===== src/rtl/serial_dram_bridge_if.sv =====
// Bundle of the serial byte streams and the memory request/return channel.
// The master modport is the bridge side; the slave modport is the environment side.
interface serial_dram_bridge_if #(
    parameter int ADDR_BYTES = 4,
    parameter int DATA_BYTES = 4
) ();
    logic [7:0]              rx_data;
    logic                    rx_valid;
    logic                    rx_ready;
    logic [7:0]              tx_data;
    logic                    tx_valid;
    logic                    tx_ready;
    logic                    mem_valid;
    logic                    mem_ready;
    logic                    mem_we;
    logic [ADDR_BYTES*8-1:0] mem_addr;
    logic [DATA_BYTES*8-1:0] mem_wdata;
    logic [DATA_BYTES*8-1:0] mem_rdata;
    logic                    mem_rvalid;

    modport master (
        input  rx_data, rx_valid, tx_ready, mem_ready, mem_rdata, mem_rvalid,
        output rx_ready, tx_data, tx_valid, mem_valid, mem_we, mem_addr, mem_wdata
    );

    modport slave (
        output rx_data, rx_valid, tx_ready, mem_ready, mem_rdata, mem_rvalid,
        input  rx_ready, tx_data, tx_valid, mem_valid, mem_we, mem_addr, mem_wdata
    );
endinterface


===== src/rtl/serial_dram_bridge.sv =====
// Byte-serial command bridge: parses 'W'/'R' commands from the rx stream, issues one
// memory request and streams back an ACK, NAK or the little-endian read word on tx.
module serial_dram_bridge #(
    parameter int ADDR_BYTES = 4,
    parameter int DATA_BYTES = 4
) (
    input  logic                 clk,
    input  logic                 nrst,
    serial_dram_bridge_if.master bus
);
    localparam int AW        = ADDR_BYTES * 8;
    localparam int DW        = DATA_BYTES * 8;
    localparam int MAX_BYTES = (ADDR_BYTES > DATA_BYTES) ? ADDR_BYTES : DATA_BYTES;
    localparam int CW        = $clog2(MAX_BYTES) + 1;
    localparam logic [CW-1:0] ADDR_LAST = CW'(ADDR_BYTES - 1);
    localparam logic [CW-1:0] DATA_LAST = CW'(DATA_BYTES - 1);

    typedef enum logic [2:0] {IDLE, ADDR, WDATA, REQ, WAIT_R, RESP} state_t;

    state_t         state, state_next;
    logic [CW-1:0]  cnt, cnt_next;
    logic           we_q;
    logic [AW-1:0]  addr_q;
    logic [DW-1:0]  wdata_q;
    logic [DW-1:0]  resp_q;
    logic [CW-1:0]  resp_last_q;
    logic           load_nak, load_ack, capture;
    logic           rx_fire, tx_fire, mem_fire;
    logic [7:0]     tx_byte;

    assign rx_fire  = bus.rx_valid && bus.rx_ready;
    assign tx_fire  = bus.tx_valid && bus.tx_ready;
    assign mem_fire = bus.mem_valid && bus.mem_ready;

    assign bus.rx_ready  = (state == IDLE) || (state == ADDR) || (state == WDATA);
    assign bus.tx_valid  = (state == RESP);
    assign bus.tx_data   = tx_byte;
    assign bus.mem_valid = (state == REQ);
    assign bus.mem_we    = we_q;
    assign bus.mem_addr  = addr_q;
    assign bus.mem_wdata = wdata_q;

    always_ff @(posedge clk or negedge nrst) begin
        if (!nrst) begin
            state <= IDLE;
            cnt   <= '0;
        end else begin
            state <= state_next;
            cnt   <= cnt_next;
        end
    end

    always_comb begin
        state_next = state;
        cnt_next   = cnt;
        load_nak   = 1'b0;
        load_ack   = 1'b0;
        capture    = 1'b0;
        case (state)
            IDLE: begin
                cnt_next = '0;
                if (rx_fire) begin
                    if (bus.rx_data == 8'h57 || bus.rx_data == 8'h52) begin
                        state_next = ADDR;
                    end else begin
                        state_next = RESP;
                        load_nak   = 1'b1;
                    end
                end
            end
            ADDR: begin
                if (rx_fire) begin
                    if (cnt == ADDR_LAST) begin
                        cnt_next   = '0;
                        state_next = we_q ? WDATA : REQ;
                    end else begin
                        cnt_next = cnt + 1'b1;
                    end
                end
            end
            WDATA: begin
                if (rx_fire) begin
                    if (cnt == DATA_LAST) begin
                        cnt_next   = '0;
                        state_next = REQ;
                    end else begin
                        cnt_next = cnt + 1'b1;
                    end
                end
            end
            REQ: begin
                if (mem_fire) begin
                    if (we_q) begin
                        state_next = RESP;
                        load_ack   = 1'b1;
                    end else if (bus.mem_rvalid) begin
                        // Return arriving with acceptance skips the wait state.
                        state_next = RESP;
                        capture    = 1'b1;
                    end else begin
                        state_next = WAIT_R;
                    end
                end
            end
            WAIT_R: begin
                if (bus.mem_rvalid) begin
                    state_next = RESP;
                    capture    = 1'b1;
                end
            end
            RESP: begin
                if (tx_fire) begin
                    if (cnt == resp_last_q) begin
                        cnt_next   = '0;
                        state_next = IDLE;
                    end else begin
                        cnt_next = cnt + 1'b1;
                    end
                end
            end
            default: begin
                state_next = IDLE;
                cnt_next   = '0;
            end
        endcase
    end

    always_ff @(posedge clk or negedge nrst) begin
        if (!nrst) begin
            we_q        <= 1'b0;
            addr_q      <= '0;
            wdata_q     <= '0;
            resp_q      <= '0;
            resp_last_q <= '0;
        end else begin
            if (state == IDLE && rx_fire) begin
                we_q <= (bus.rx_data == 8'h57);
            end
            if (state == ADDR && rx_fire) begin
                for (int i = 0; i < ADDR_BYTES; i++) begin
                    if (cnt == CW'(i)) addr_q[i*8 +: 8] <= bus.rx_data;
                end
            end
            if (state == WDATA && rx_fire) begin
                for (int i = 0; i < DATA_BYTES; i++) begin
                    if (cnt == CW'(i)) wdata_q[i*8 +: 8] <= bus.rx_data;
                end
            end
            if (load_nak) begin
                resp_q      <= DW'(8'h15);
                resp_last_q <= '0;
            end else if (load_ack) begin
                resp_q      <= DW'(8'h06);
                resp_last_q <= '0;
            end else if (capture) begin
                resp_q      <= bus.mem_rdata;
                resp_last_q <= DATA_LAST;
            end
        end
    end

    always_comb begin
        tx_byte = 8'h00;
        if (state == RESP) begin
            for (int i = 0; i < DATA_BYTES; i++) begin
                if (cnt == CW'(i)) tx_byte = resp_q[i*8 +: 8];
            end
        end
    end
endmodule


===== src/flat_wrapper.sv =====
// flat-port wrapper written by rule: the top's interface ports become plain ports
module serial_dram_bridge_flat 
#(
    parameter int ADDR_BYTES = 4,
    parameter int DATA_BYTES = 4
)
  (clk, nrst, bus_rx_data, bus_rx_valid, bus_tx_ready, bus_mem_ready, bus_mem_rdata, bus_mem_rvalid, bus_rx_ready, bus_tx_data, bus_tx_valid, bus_mem_valid, bus_mem_we, bus_mem_addr, bus_mem_wdata);
  serial_dram_bridge_if #(.ADDR_BYTES(ADDR_BYTES), .DATA_BYTES(DATA_BYTES)) bus_i ();
  input  logic clk;
  input  logic nrst;
  input wire logic [$bits(bus_i.rx_data)-1:0] bus_rx_data;
  input wire logic [$bits(bus_i.rx_valid)-1:0] bus_rx_valid;
  input wire logic [$bits(bus_i.tx_ready)-1:0] bus_tx_ready;
  input wire logic [$bits(bus_i.mem_ready)-1:0] bus_mem_ready;
  input wire logic [$bits(bus_i.mem_rdata)-1:0] bus_mem_rdata;
  input wire logic [$bits(bus_i.mem_rvalid)-1:0] bus_mem_rvalid;
  output wire logic [$bits(bus_i.rx_ready)-1:0] bus_rx_ready;
  output wire logic [$bits(bus_i.tx_data)-1:0] bus_tx_data;
  output wire logic [$bits(bus_i.tx_valid)-1:0] bus_tx_valid;
  output wire logic [$bits(bus_i.mem_valid)-1:0] bus_mem_valid;
  output wire logic [$bits(bus_i.mem_we)-1:0] bus_mem_we;
  output wire logic [$bits(bus_i.mem_addr)-1:0] bus_mem_addr;
  output wire logic [$bits(bus_i.mem_wdata)-1:0] bus_mem_wdata;
  assign bus_i.rx_data = bus_rx_data;
  assign bus_i.rx_valid = bus_rx_valid;
  assign bus_i.tx_ready = bus_tx_ready;
  assign bus_i.mem_ready = bus_mem_ready;
  assign bus_i.mem_rdata = bus_mem_rdata;
  assign bus_i.mem_rvalid = bus_mem_rvalid;
  assign bus_rx_ready = bus_i.rx_ready;
  assign bus_tx_data = bus_i.tx_data;
  assign bus_tx_valid = bus_i.tx_valid;
  assign bus_mem_valid = bus_i.mem_valid;
  assign bus_mem_we = bus_i.mem_we;
  assign bus_mem_addr = bus_i.mem_addr;
  assign bus_mem_wdata = bus_i.mem_wdata;
  serial_dram_bridge #(.ADDR_BYTES(ADDR_BYTES), .DATA_BYTES(DATA_BYTES)) u_core (.clk(clk), .nrst(nrst), .bus(bus_i));
endmodule

===== config.mk =====
export PLATFORM = asap7
export DESIGN_NAME = serial_dram_bridge_flat
export DESIGN_NICKNAME = d
export VERILOG_FILES = /design/src/rtl/serial_dram_bridge_if.sv /design/src/rtl/serial_dram_bridge.sv /design/src/flat_wrapper.sv
export SDC_FILE = /design/constraint.sdc
export NUM_CORES = 1
export LEC_CHECK = 0
export BUFFER_PORTS_ARGS = -buffer_cell BUFx2_ASAP7_75t_R
export CAP_MARGIN = 20
export CORE_MARGIN = 0.75
export CORE_UTILIZATION = 56
export CORNER = BC
export CTS_CLUSTER_DIAMETER = 50
export DETAILED_ROUTE_END_ITERATION = 12
export PLACE_DENSITY = 0.93
export SYNTH_ARGS = -nofsm -noshare
export SYNTH_HDL_FRONTEND = slang
export SYNTH_SLANG_ARGS = --single-unit

===== constraint.sdc =====
# times in ps, capacitances in fF
create_clock -name clk -period 260 [get_ports clk]
set_clock_uncertainty 10 [all_clocks]
set_input_delay 0 -clock clk [delete_from_list [all_inputs] [get_ports clk]]
set_output_delay 0 -clock clk [all_outputs]
set_load 5 [all_outputs]

==> results of run 1 <==
power groups by stage:
stage	clock [mW]	sequential (mW)	combinational [mW]
5_1_grt	0.365	1.12	2.11
3_3_place_gp	0	1.13	1.72
2_1_floorplan	0	1.09	1.46
4_1_cts	0.344	1.11	1.96
3_5_place_dp	0	1.14	1.75
6_report	0.349	1.11	2.04
sequential cells by signal, indices dropped and copies added, names as in the netlist:
register              flops
u_core.bus.mem_addr      32
u_core.bus.mem_wdata     32
u_core.resp_q            32
u_core.cnt                3
u_core.state              3
u_core.bus.mem_we         1
u_core.resp_last_q        1
cells by family (layout without fill, tap and decap cells):
| family | after synthesis | in the layout | synth area share, % |
|---|---|---|---|
| other cells | 1 | 104 | 0.0583 |
| simple gates | 93 | 93 | 11.5 |
| buf+inv | 149 | 450 | 11.2 |
| flops | 104 | 104 | 52.6 |
| compound gates | 169 | 169 | 24.2 |
| xor+xnor | 2 | 2 | 0.428 |
what timing repair did:
action | 4_1_cts | 5_1_grt
endpoints found under the hold margin | 192 | 20
hold buffers | 164 | 20
setup buffers | 4 | 4
cloned | 0 | 0
resized for setup | 1 | 0
setup endpoints to repair | 8 | 8
path summary, 6_finish.rpt:
path,from,to,slack (ps),cells after the start
worst min register to register,u_core.bus.mem_we$_DFFE_PN0P_,u_core.bus.mem_we$_DFFE_PN0P_,36,1
worst max register to register,u_core.state[0]$_DFFE_PN0P_,u_core.resp_q[31]$_DFFE_PN0P_,14,6
min in group asynchronous,nrst,u_core.state[2]$_DFFE_PN0P_,11,7
worst max-delay path,u_core.cnt[1]$_DFFE_PN0P_,bus_tx_data[3],11,5
max in group asynchronous,nrst,u_core.bus.mem_addr[17]$_DFFE_PN0P_,197,7
worst min-delay path,bus_mem_rdata[16],u_core.resp_q[16]$_DFFE_PN0P_,2,6
worst reg2reg max path: cells and delay by family (launching register included):
family	cells	stage delay, ps
simple gates	3	88
buf+inv	1	14
flops	1	63
compound gates	2	58
per-layer routing:
layer	up-vias	part of all wire (%)	GRT usage, %
M7	-	0	0
M3	747	53	32.8
M6	0	0	0
M1	2424	-	-
M2	3527	27	31.9
M4	88	15	4.14
M5	0	3.7	3.56
cell type report:
type | instances | area, sq um | area share (%)
clock inverter | 3 | 0.306 | 0.294
inverter | 111 | 4.86 | 4.66
tap | 84 | 2.45 | 2.35
multi-input combinational | 264 | 27.2 | 26.1
clock buffer | 12 | 1.44 | 1.38
timing repair buffer | 324 | 24.1 | 23.1
sequential | 104 | 39.4 | 37.8
tie | 104 | 4.55 | 4.36
through the flow:
stage	cell area, sq um	util [%]
after floorplan	79.5	-
after global placement	88.4	67.4
after detailed placement	88.4	67.4
after CTS	102	78.2
after global routing	104	79.6
final	104	79.6
placed cells by master (no fill, tap or decap), drive strengths merged:
| cell type | Yosys | routed |
|---|---|---|
| AO21 | 70 | 70 |
| AOI21 | 3 | 3 |
| NOR2 | 24 | 24 |
| OA211 | 1 | 1 |
| AND4 | 2 | 2 |
| OR2 | 2 | 2 |
| TIEHI | 1 | 104 |
| AO31 | 1 | 1 |
| OAI22 | 3 | 3 |
| OR4 | 1 | 1 |
| OAI21 | 1 | 1 |
| NOR3 | 1 | 1 |
| DFFASRHQN | 104 | 104 |
| AO32 | 39 | 39 |
| OA22 | 1 | 1 |
| AOI22 | 2 | 2 |
| OR3 | 4 | 4 |
| NAND2 | 12 | 12 |
| AO221 | 2 | 2 |
| AND2 | 10 | 10 |
| AND3 | 34 | 34 |
| OR5 | 3 | 3 |
| INV | 111 | 114 |
| AOI221 | 1 | 1 |
| AO22 | 6 | 6 |
| XOR2 | 2 | 2 |
| OA21 | 38 | 38 |
| BUF | 38 | 336 |
| AO211 | 1 | 1 |
==> results.py, run 1 <==
metrics = {
    "detailed_routing": {
        "pre_repair_dr_iteration_count": 4,
        "m4_wirelength_um": 319,
        "1st_iter_drt_viols": 243,
        "drt-wirelength-per-cell_um": 2.06,
        "remaining_drc_errors": 0,
        "drt_m2_wl_um": 566,
        "detail_route.wirelength_mm": 2.07,
        "avgViaCountPerCell": 6.75,
        "m3RoutedLength_mm": 1.11,
        "antenna_left": 0,
        "count_of_vias_placed_by_the_detailed_router": 6786,
    },
    "floorplan": {
        "dieHeight_um": 13.1,
        "num_rows": 42,
        "floorplan.initialDensity_pct": 57.2,
        "core_region_area_sq_um": 131,
        "floorplan.die_area_sq_um": 171,
        "boundary_pins": 122,
        "dieWidth_um": 13.1,
    },
    "worst_setup_path": {
        "worst_ep_arrival_time_ps": 239,
        "startpoint_type": "flop",
        "crit_path_end_kind": "output port",
        "worst_path_required_ps": 250,
        "critical_path.cell_chain": "AND2x2 > AND2x2 > AO22x1 > OA21x2 > BUFx2",
        "crit_path_max_delay_family": "simple AND/OR/NAND/NOR gates",
        "cp_num_buf_inv": 1,
        "worstSetupPathType": "flop to output port",
        "worstPathMaxFanout": 24,
        "most_used_cell_along_the_critical_path": "AND2x2_ASAP7_75t_R",
        "critical-path-max-stage-delay_ps": 56,
        "worst_path_max_delay_cell": "DFFASRHQNx1_ASAP7_75t_R",
    },
    "synthesis": {
        "netlist_area_sq_um": 75.0,
        "netlist_top_cells_area": "DFFASRHQNx1_ASAP7_75t_R 53%, AO21x1_ASAP7_75t_R 8.0%, INVx1_ASAP7_75t_R 6.5%",
        "yosysTopAreaCell": "DFFASRHQNx1_ASAP7_75t_R",
        "yosysMostFrequentCell": "INVx1_ASAP7_75t_R",
        "yosysTopAreaCellShare_pct": 52.6,
        "number_of_warnings_issued_by_yosys": 1,
        "async_flop_share_pct": 100,
        "synth.cells.most_frequent": "111 x INVx1_ASAP7_75t_R, 104 x DFFASRHQNx1_ASAP7_75t_R, 69 x AO21x1_ASAP7_75t_R",
        "synth.ff_latch_count": 104,
        "synth.avg_cell_area_sq_um": 0.145,
        "yosysUniqueCellTypes": 38,
        "synth-main-ff-cell": "DFFASRHQNx1_ASAP7_75t_R",
        "postSynthCellCount": 518,
        "synth_sequential_area_ratio_pct": 52.6,
    },
    "cts": {
        "cts_made_buffers": 9,
        "htree_num_levels": 3,
        "tritoncts": "built",
        "cts_buffer_depth": 2,
        "cts.root.buffer_cell": "BUFx4_ASAP7_75t_R",
        "clk_transition_reported_paths_ps": 24,
        "clock_sink_count": 104,
        "clk-insertion-delay-late_ps": 51,
    },
    "finish": {
        "nets": 964,
        "fill_cells": 495,
        "drive_gt1_share_pct": 46.4,
        "antenna_cells": 0,
        "area.growth.synth_to_final_pct": 39.0,
        "final_std_cells_w_o_fill": 1006,
    },
    "global_routing": {
        "grt_first_pass_wirelength_mm": 3.11,
        "groute.usage.overall_pct": 14.8,
        "grt_overflow": 0,
        "first_global_vias": 6118,
        "grt_start_max_net_pins": 41,
    },
    "sta": {
        "max_freq_mhz": 4020,
        "min_period_ps": 249,
        "finalHoldViolations": 0,
        "worst-slew-pin-transition_ps": 88.1,
        "post-route-period-util_pct": 95.8,
        "totalNegativeSetupSlack_ps": 0,
        "fin_max_slew_vios": 0,
        "setup_viol_count_final": 0,
        "fin_hold_ws_ps": 1.61,
        "timing.max_slew.rel_slack_pct": 72.5,
        "layout_setup_ws_ps": 11.0,
        "setup_repair_after_global_routing_missed_its_margin": "no",
    },
    "power": {
        "power.total_mw": 3.50,
        "static-leakage-power_nw": 48.2,
        "fraction_of_power_consumed_by_sequential_logic_pct": 31.7,
        "switching_power_mw": 1.45,
        "power.combinational.fraction_pct": 58.3,
        "maximum_resistive_drop_on_vdd_mv": 11.0,
        "power.switching_fraction_pct": 41.4,
        "p_per_area_nw_per_um2": 33500,
        "power.share.clock_pct": 10.0,
        "intPower_mw": 2.05,
    },
    "hold_path": {
        "hold_path_class": "primary input to flop",
    },
    "placement": {
        "pre_cts_worst_setup_slack_ps": 30.0,
        "gpl.final_weighted_congestion": 0.594,
        "port_bufs": 121,
        "dp_cells": 799,
        "place_hpwl_mm": 1.19,
    },
    "run": {
        "max_cap_violations": 0,
    },
    "status": {
        "run_status": "finished, final reports clean",
    },
}
No activity file was read; power rests on OpenSTA's default activity.
==> run 2, diff against run 1 <==
--- a/config.mk
+++ b/config.mk
@@ -13,6 +13,7 @@
 export CTS_CLUSTER_DIAMETER = 50
 export DETAILED_ROUTE_END_ITERATION = 12
 export PLACE_DENSITY = 0.93
+export RECOVER_POWER = 25
 export SYNTH_ARGS = -nofsm -noshare
 export SYNTH_HDL_FRONTEND = slang
 export SYNTH_SLANG_ARGS = --single-unit
==> run 2 against run 1 <==
  * Worst setup slack got worse by 0.19 ps
  * Register-to-register slack hardly changed
  * Sequential share of layout area up 0.053 points
  * Non-clock buffer count unchanged
  * Clock power hardly changed
  * First-iteration DRC count grew 8.2%
  * Final area fell by 0.14%
  * Largest power group unchanged
==> results.py, run 2 (synthesis gave the netlist of run 1 again) <==
metrics = {
    "worst_setup_path": {
        "startpoint_type": "flop",
        "worstSetupPathType": "flop to output port",
        "most_used_cell_along_the_critical_path": "AND2x2_ASAP7_75t_R",
        "worst_path_required_ps": 250,
        "crit_path_max_delay_family": "simple AND/OR/NAND/NOR gates",
        "r2r-start": "u_core.state[0]$_DFFE_PN0P_",
        "worstPathMaxFanout": 24,
        "critical-path-max-stage-delay_ps": 56,
        "cp_num_buf_inv": 1,
        "critical_path.cell_chain": "AND2x2 > AND2x2 > AO22x1 > OA21x2 > BUFx2",
        "worst_ep_arrival_time_ps": 239,
        "critical_path.startpoint": "u_core.cnt[1]$_DFFE_PN0P_",
        "worst_path_max_delay_cell": "DFFASRHQNx1_ASAP7_75t_R",
        "crit_path_end_kind": "output port",
    },
    "placement": {
        "port_bufs": 121,
        "pre_cts_worst_setup_slack_ps": 30.0,
        "place_hpwl_mm": 1.19,
        "placedInstanceArea_sq_um": 88.4,
        "dp_cells": 799,
        "gpl.final_weighted_congestion": 0.594,
    },
    "detailed_routing": {
        "detail_route.wirelength_mm": 2.06,
        "drt-wirelength-per-cell_um": 2.05,
        "pre_repair_dr_iteration_count": 4,
        "1st_iter_drt_viols": 263,
        "antenna_left": 0,
        "count_of_vias_placed_by_the_detailed_router": 6710,
        "remaining_drc_errors": 0,
        "avgViaCountPerCell": 6.67,
    },
    "finish": {
        "most-common-layout-cells": "307 x BUFx2_ASAP7_75t_R, 111 x INVx1_ASAP7_75t_R, 104 x DFFASRHQNx1_ASAP7_75t_R, 104 x TIEHIx1_ASAP7_75t_R, 69 x AO21x1_ASAP7_75t_R",
        "area.growth.synth_to_final_pct": 38.8,
        "most_common_cell_after_layout_fill_and_taps_aside": "BUFx2_ASAP7_75t_R",
        "antenna_cells": 0,
        "drive_gt1_share_pct": 46.4,
        "final_std_cells_w_o_fill": 1006,
        "postLayoutCoreUtil_pct": 79.5,
        "nets": 964,
        "postLayoutCellArea_sq_um": 104,
    },
    "power": {
        "static-leakage-power_nw": 48.0,
        "power.total_mw": 3.50,
        "maximum_resistive_drop_on_vdd_mv": 11.0,
        "p_per_area_nw_per_um2": 33600,
    },
    "global_routing": {
        "groute.usage.overall_pct": 14.8,
        "first_global_vias": 6118,
        "grt_overflow": 0,
        "grt_start_max_net_pins": 41,
        "grt_first_pass_wirelength_mm": 3.11,
    },
    "cts": {
        "cts_buffer_depth": 2,
        "tritoncts": "built",
        "clk-insertion-delay-late_ps": 50,
        "htree_num_levels": 3,
        "cts.root.buffer_cell": "BUFx4_ASAP7_75t_R",
        "clk_transition_reported_paths_ps": 24,
        "cts_made_buffers": 9,
        "clock_sink_count": 104,
    },
    "sta": {
        "min_period_ps": 249,
        "max_freq_mhz": 4010,
        "totalNegativeSetupSlack_ps": 0,
        "fin_hold_ws_ps": 1.07,
        "fin_max_slew_vios": 0,
        "finalHoldViolations": 0,
        "timing.max_slew.rel_slack_pct": 57.3,
        "layout_setup_ws_ps": 10.8,
        "post-route-period-util_pct": 95.8,
        "worst-slew-pin-transition_ps": 137,
        "setup_repair_after_global_routing_missed_its_margin": "no",
        "setup_viol_count_final": 0,
    },
    "status": {
        "run_status": "finished, final reports clean",
    },
    "floorplan": {
        "dieHeight_um": 13.1,
        "core_region_area_sq_um": 131,
        "dieWidth_um": 13.1,
        "num_rows": 42,
        "floorplan.initialDensity_pct": 57.2,
        "floorplan.die_area_sq_um": 171,
        "boundary_pins": 122,
    },
    "hold_path": {
        "hold_start": "bus_mem_rdata[26]",
        "hold_path_class": "primary input to flop",
    },
    "run": {
        "max_cap_violations": 0,
    },
}
-- run 2: cell count changes in the layout (fill, tap and decap cells not counted) --
cell                previous run  this run
BUFx2_ASAP7_75t_R            305       307
BUFx6f_ASAP7_75t_R             3         1
-- run 2: final cells by class --
cell class	instances	area [sq um]
clock inverters	3	0.306
repair buffers	324	23.9
well taps	84	2.45
inverters	111	4.86
fillers	497	26.9
flip-flops and latches	104	39.4
multi-input cells	264	27.2
tie cells	104	4.55
clock buffers	12	1.44
-- run 2: repair_timing --
action,4_1_cts,5_1_grt
gates cloned,0,0
setup buffers,4,4
endpoints found under the hold margin,192,20
resized for setup,1,0
setup endpoints to repair,8,8
hold buffers,164,20
-- run 2: tightest hold or removal path, cell delays in order --
cell                delay [ps]
BUFx2_ASAP7_75t_R           10
BUFx2_ASAP7_75t_R           12
BUFx2_ASAP7_75t_R           12
BUFx2_ASAP7_75t_R           12
AO32x2_ASAP7_75t_R          18
BUFx2_ASAP7_75t_R           12
-- run 2: report_power, final --
| group | internal (mW) | switching (mW) | leakage (nW) |
|---|---|---|---|
| sequential | 0.973 | 0.135 | 11.8 |
| combinational | 0.930 | 1.11 | 34.9 |
| clock | 0.145 | 0.204 | 1.39 |
| total | 2.05 | 1.45 | 48.0 |
-- run 2: final timing paths --
path / to / slack [ps] / cells after the start
max: bus_tx_data[3] / 11 / 5
min: u_core.resp_q[26]$_DFFE_PN0P_ / 1 / 6
max reg2reg: u_core.resp_q[27]$_DFFE_PN0P_ / 15 / 6
min reg2reg: u_core.bus.mem_we$_DFFE_PN0P_ / 36 / 1
max in group asynchronous: u_core.resp_q[28]$_DFFE_PN0P_ / 174 / 7
min in group asynchronous: u_core.bus.mem_addr[2]$_DFFE_PN0P_ / 19 / 7
-- run 2: routing by layer --
| layer | track usage, % | routed length (um) |
|---|---|---|
| M7 | 0 | 0 |
| M6 | 0 | 0 |
| M5 | 3.56 | 76 |
| M4 | 4.14 | 317 |
| M3 | 32.8 | 1100 |
| M2 | 31.9 | 567 |
==> run 3, diff against run 2 <==
--- a/config.mk
+++ b/config.mk
@@ -12,8 +12,11 @@
 export CORNER = BC
 export CTS_CLUSTER_DIAMETER = 50
 export DETAILED_ROUTE_END_ITERATION = 12
+export GPL_TIMING_DRIVEN = 1
+export MAX_ROUTING_LAYER = M5
 export PLACE_DENSITY = 0.93
 export RECOVER_POWER = 25
+export REMOVE_ABC_BUFFERS = 1
 export SYNTH_ARGS = -nofsm -noshare
 export SYNTH_HDL_FRONTEND = slang
 export SYNTH_SLANG_ARGS = --single-unit
==> run 3 against run 2 <==
  * Sequential power barely moved
  * Flip-flop and latch count did not move
  * Critical endpoint is now bus_tx_data[6]
  * First-iteration DRC count fell by 41%
  * Global-route usage rose by 5.0 points
  * Count of clock-buffer cells in the layout rose by 2
  * Register-to-register slack got worse by 5 ps
  * Critical path type unchanged
  * Critical path depth did not move
  * Die area did not move
  * Power rose by 1.7%
  * Routed wire length rose by 5.4%
==> results.py, run 3 (synthesis gave the netlist of run 1 again) <==
metrics = {
    "status": {
        "run_status": "finished, final reports clean",
    },
    "sta": {
        "min_period_ps": 255,
        "fin_max_slew_vios": 0,
        "timing.max_slew.rel_slack_pct": 52.6,
        "finalHoldViolations": 0,
        "totalNegativeSetupSlack_ps": 0,
        "setup_repair_after_global_routing_missed_its_margin": "no",
        "setup_viol_count_final": 0,
        "max_freq_mhz": 3930,
        "worst-slew-pin-transition_ps": 152,
        "post-route-period-util_pct": 97.9,
        "fin_hold_ws_ps": 1.33,
    },
    "floorplan": {
        "dieHeight_um": 13.1,
        "boundary_pins": 122,
        "floorplan.initialDensity_pct": 57.2,
        "dieWidth_um": 13.1,
        "num_rows": 42,
        "floorplan.die_area_sq_um": 171,
        "core_region_area_sq_um": 131,
    },
    "power": {
        "power.total_mw": 3.55,
        "p_per_area_nw_per_um2": 34200,
        "maximum_resistive_drop_on_vdd_mv": 11.4,
        "static-leakage-power_nw": 47.7,
    },
    "worst_setup_path": {
        "worst_path_required_ps": 250,
        "worst_ep_arrival_time_ps": 245,
        "crit_path_end_kind": "output port",
        "critical_path.startpoint": "u_core.cnt[0]$_DFFE_PN0P_",
        "worstPathMaxFanout": 18,
        "startpoint_type": "flop",
        "worstSetupPathType": "flop to output port",
        "r2r-start": "u_core.state[0]$_DFFE_PN0P_",
    },
    "cts": {
        "clk_transition_reported_paths_ps": 23,
        "clk-insertion-delay-late_ps": 50,
        "cts_buffer_depth": 2,
        "clock_sink_count": 104,
        "cts.root.buffer_cell": "BUFx4_ASAP7_75t_R",
        "cts_made_buffers": 9,
        "tritoncts": "built",
        "htree_num_levels": 3,
    },
    "detailed_routing": {
        "avgViaCountPerCell": 6.86,
        "count_of_vias_placed_by_the_detailed_router": 6841,
        "detail_route.wirelength_mm": 2.17,
        "remaining_drc_errors": 0,
        "drt-wirelength-per-cell_um": 2.18,
        "drt_m2_wl_um": 611,
        "antenna_left": 0,
        "pre_repair_dr_iteration_count": 4,
        "m3RoutedLength_mm": 1.17,
        "m4_wirelength_um": 331,
        "1st_iter_drt_viols": 156,
    },
    "hold_path": {
        "hold_start": "bus_mem_rdata[2]",
        "hold_path_class": "primary input to flop",
    },
    "placement": {
        "port_bufs": 121,
        "placedInstanceArea_sq_um": 88.4,
        "gpl.final_weighted_congestion": 0.651,
        "place_hpwl_mm": 1.19,
    },
    "global_routing": {
        "grt_start_max_net_pins": 44,
        "grt_overflow": 0,
        "groute.usage.overall_pct": 19.9,
        "first_global_vias": 6312,
        "grt_first_pass_wirelength_mm": 3.21,
    },
    "finish": {
        "most_common_cell_after_layout_fill_and_taps_aside": "BUFx2_ASAP7_75t_R",
        "area.growth.synth_to_final_pct": 38.5,
        "most-common-layout-cells": "298 x BUFx2_ASAP7_75t_R, 111 x INVx1_ASAP7_75t_R, 104 x DFFASRHQNx1_ASAP7_75t_R, 104 x TIEHIx1_ASAP7_75t_R, 69 x AO21x1_ASAP7_75t_R",
        "drive_gt1_share_pct": 45.9,
        "postLayoutCellArea_sq_um": 104,
        "postLayoutCoreUtil_pct": 79.3,
        "nets": 954,
        "antenna_cells": 0,
    },
    "run": {
        "max_cap_violations": 0,
    },
}
-- run 3: cell count changes in the layout (fill, tap and decap cells not counted), sizes merged --
cell and change:
BUF -8, CKINVDC +1, INV -2
-- run 3: path summary, 6_finish.rpt --
| path | to | slack (ps) | depth (start not counted) |
|---|---|---|---|
| hold reg to reg | u_core.bus.mem_we$_DFFE_PN0P_ | 37 | 1 |
| hold / removal | u_core.resp_q[2]$_DFFE_PN0P_ | 1 | 7 |
| min in group asynchronous | u_core.bus.mem_wdata[17]$_DFFE_PN0P_ | 3 | 5 |
| setup / recovery | bus_tx_data[6] | 5 | 5 |
| max in group asynchronous | u_core.resp_q[6]$_DFFE_PN0P_ | 178 | 6 |
| setup reg to reg | u_core.resp_q[3]$_DFFE_PN0P_ | 10 | 6 |
-- run 3: what timing repair did --
| item | CTS | global route |
|---|---|---|
| resized for setup | 1 | 0 |
| endpoints found under the hold margin | 135 | 11 |
| setup buffers | 1 | 4 |
| setup endpoints to repair | 8 | 4 |
| hold buffers | 164 | 11 |
-- run 3: layout make-up --
type	instances	area [sq um]
clock buffers	14	1.91
clock inverters	2	0.394
fillers	483	27.2
inverters	111	4.86
multi-input cells	264	27.2
flip-flops and latches	104	39.4
well taps	84	2.45
tie cells	104	4.55
repair buffers	314	23.1
-- run 3: routing by layer --
layer / track usage [%] / share of wire [%] / vias to the layer above
M7: - / 0 / -
M6: - / 0 / 0
M5: 3.84 / 2.9 / 0
M4: 3.64 / 15 / 77
M3: 34.3 / 54 / 761
M2: 32.3 / 28 / 3598
M1: - / - / 2405
-- run 3: worst max-delay path: stages, from the launching register on --
cell	delay (ps)
DFFASRHQNx1_ASAP7_75t_R	57
BUFx3_ASAP7_75t_R	22
AND3x2_ASAP7_75t_R	41
AO32x1_ASAP7_75t_R	29
OA21x2_ASAP7_75t_R	19
BUFx2_ASAP7_75t_R	20
-- run 3: per-stage QoR --
stage	cells	setup WS, ps
global placement	801	34.0
detailed placement	801	26.8
finish	997	5.43
CTS	982	11.9
floorplan	583	4.62
global route	997	0.162
-- run 3: power by group --
group	internal, mW	switching (mW)
clock	0.192	0.207
sequential	0.970	0.142
combinational	0.926	1.12
total	2.09	1.47
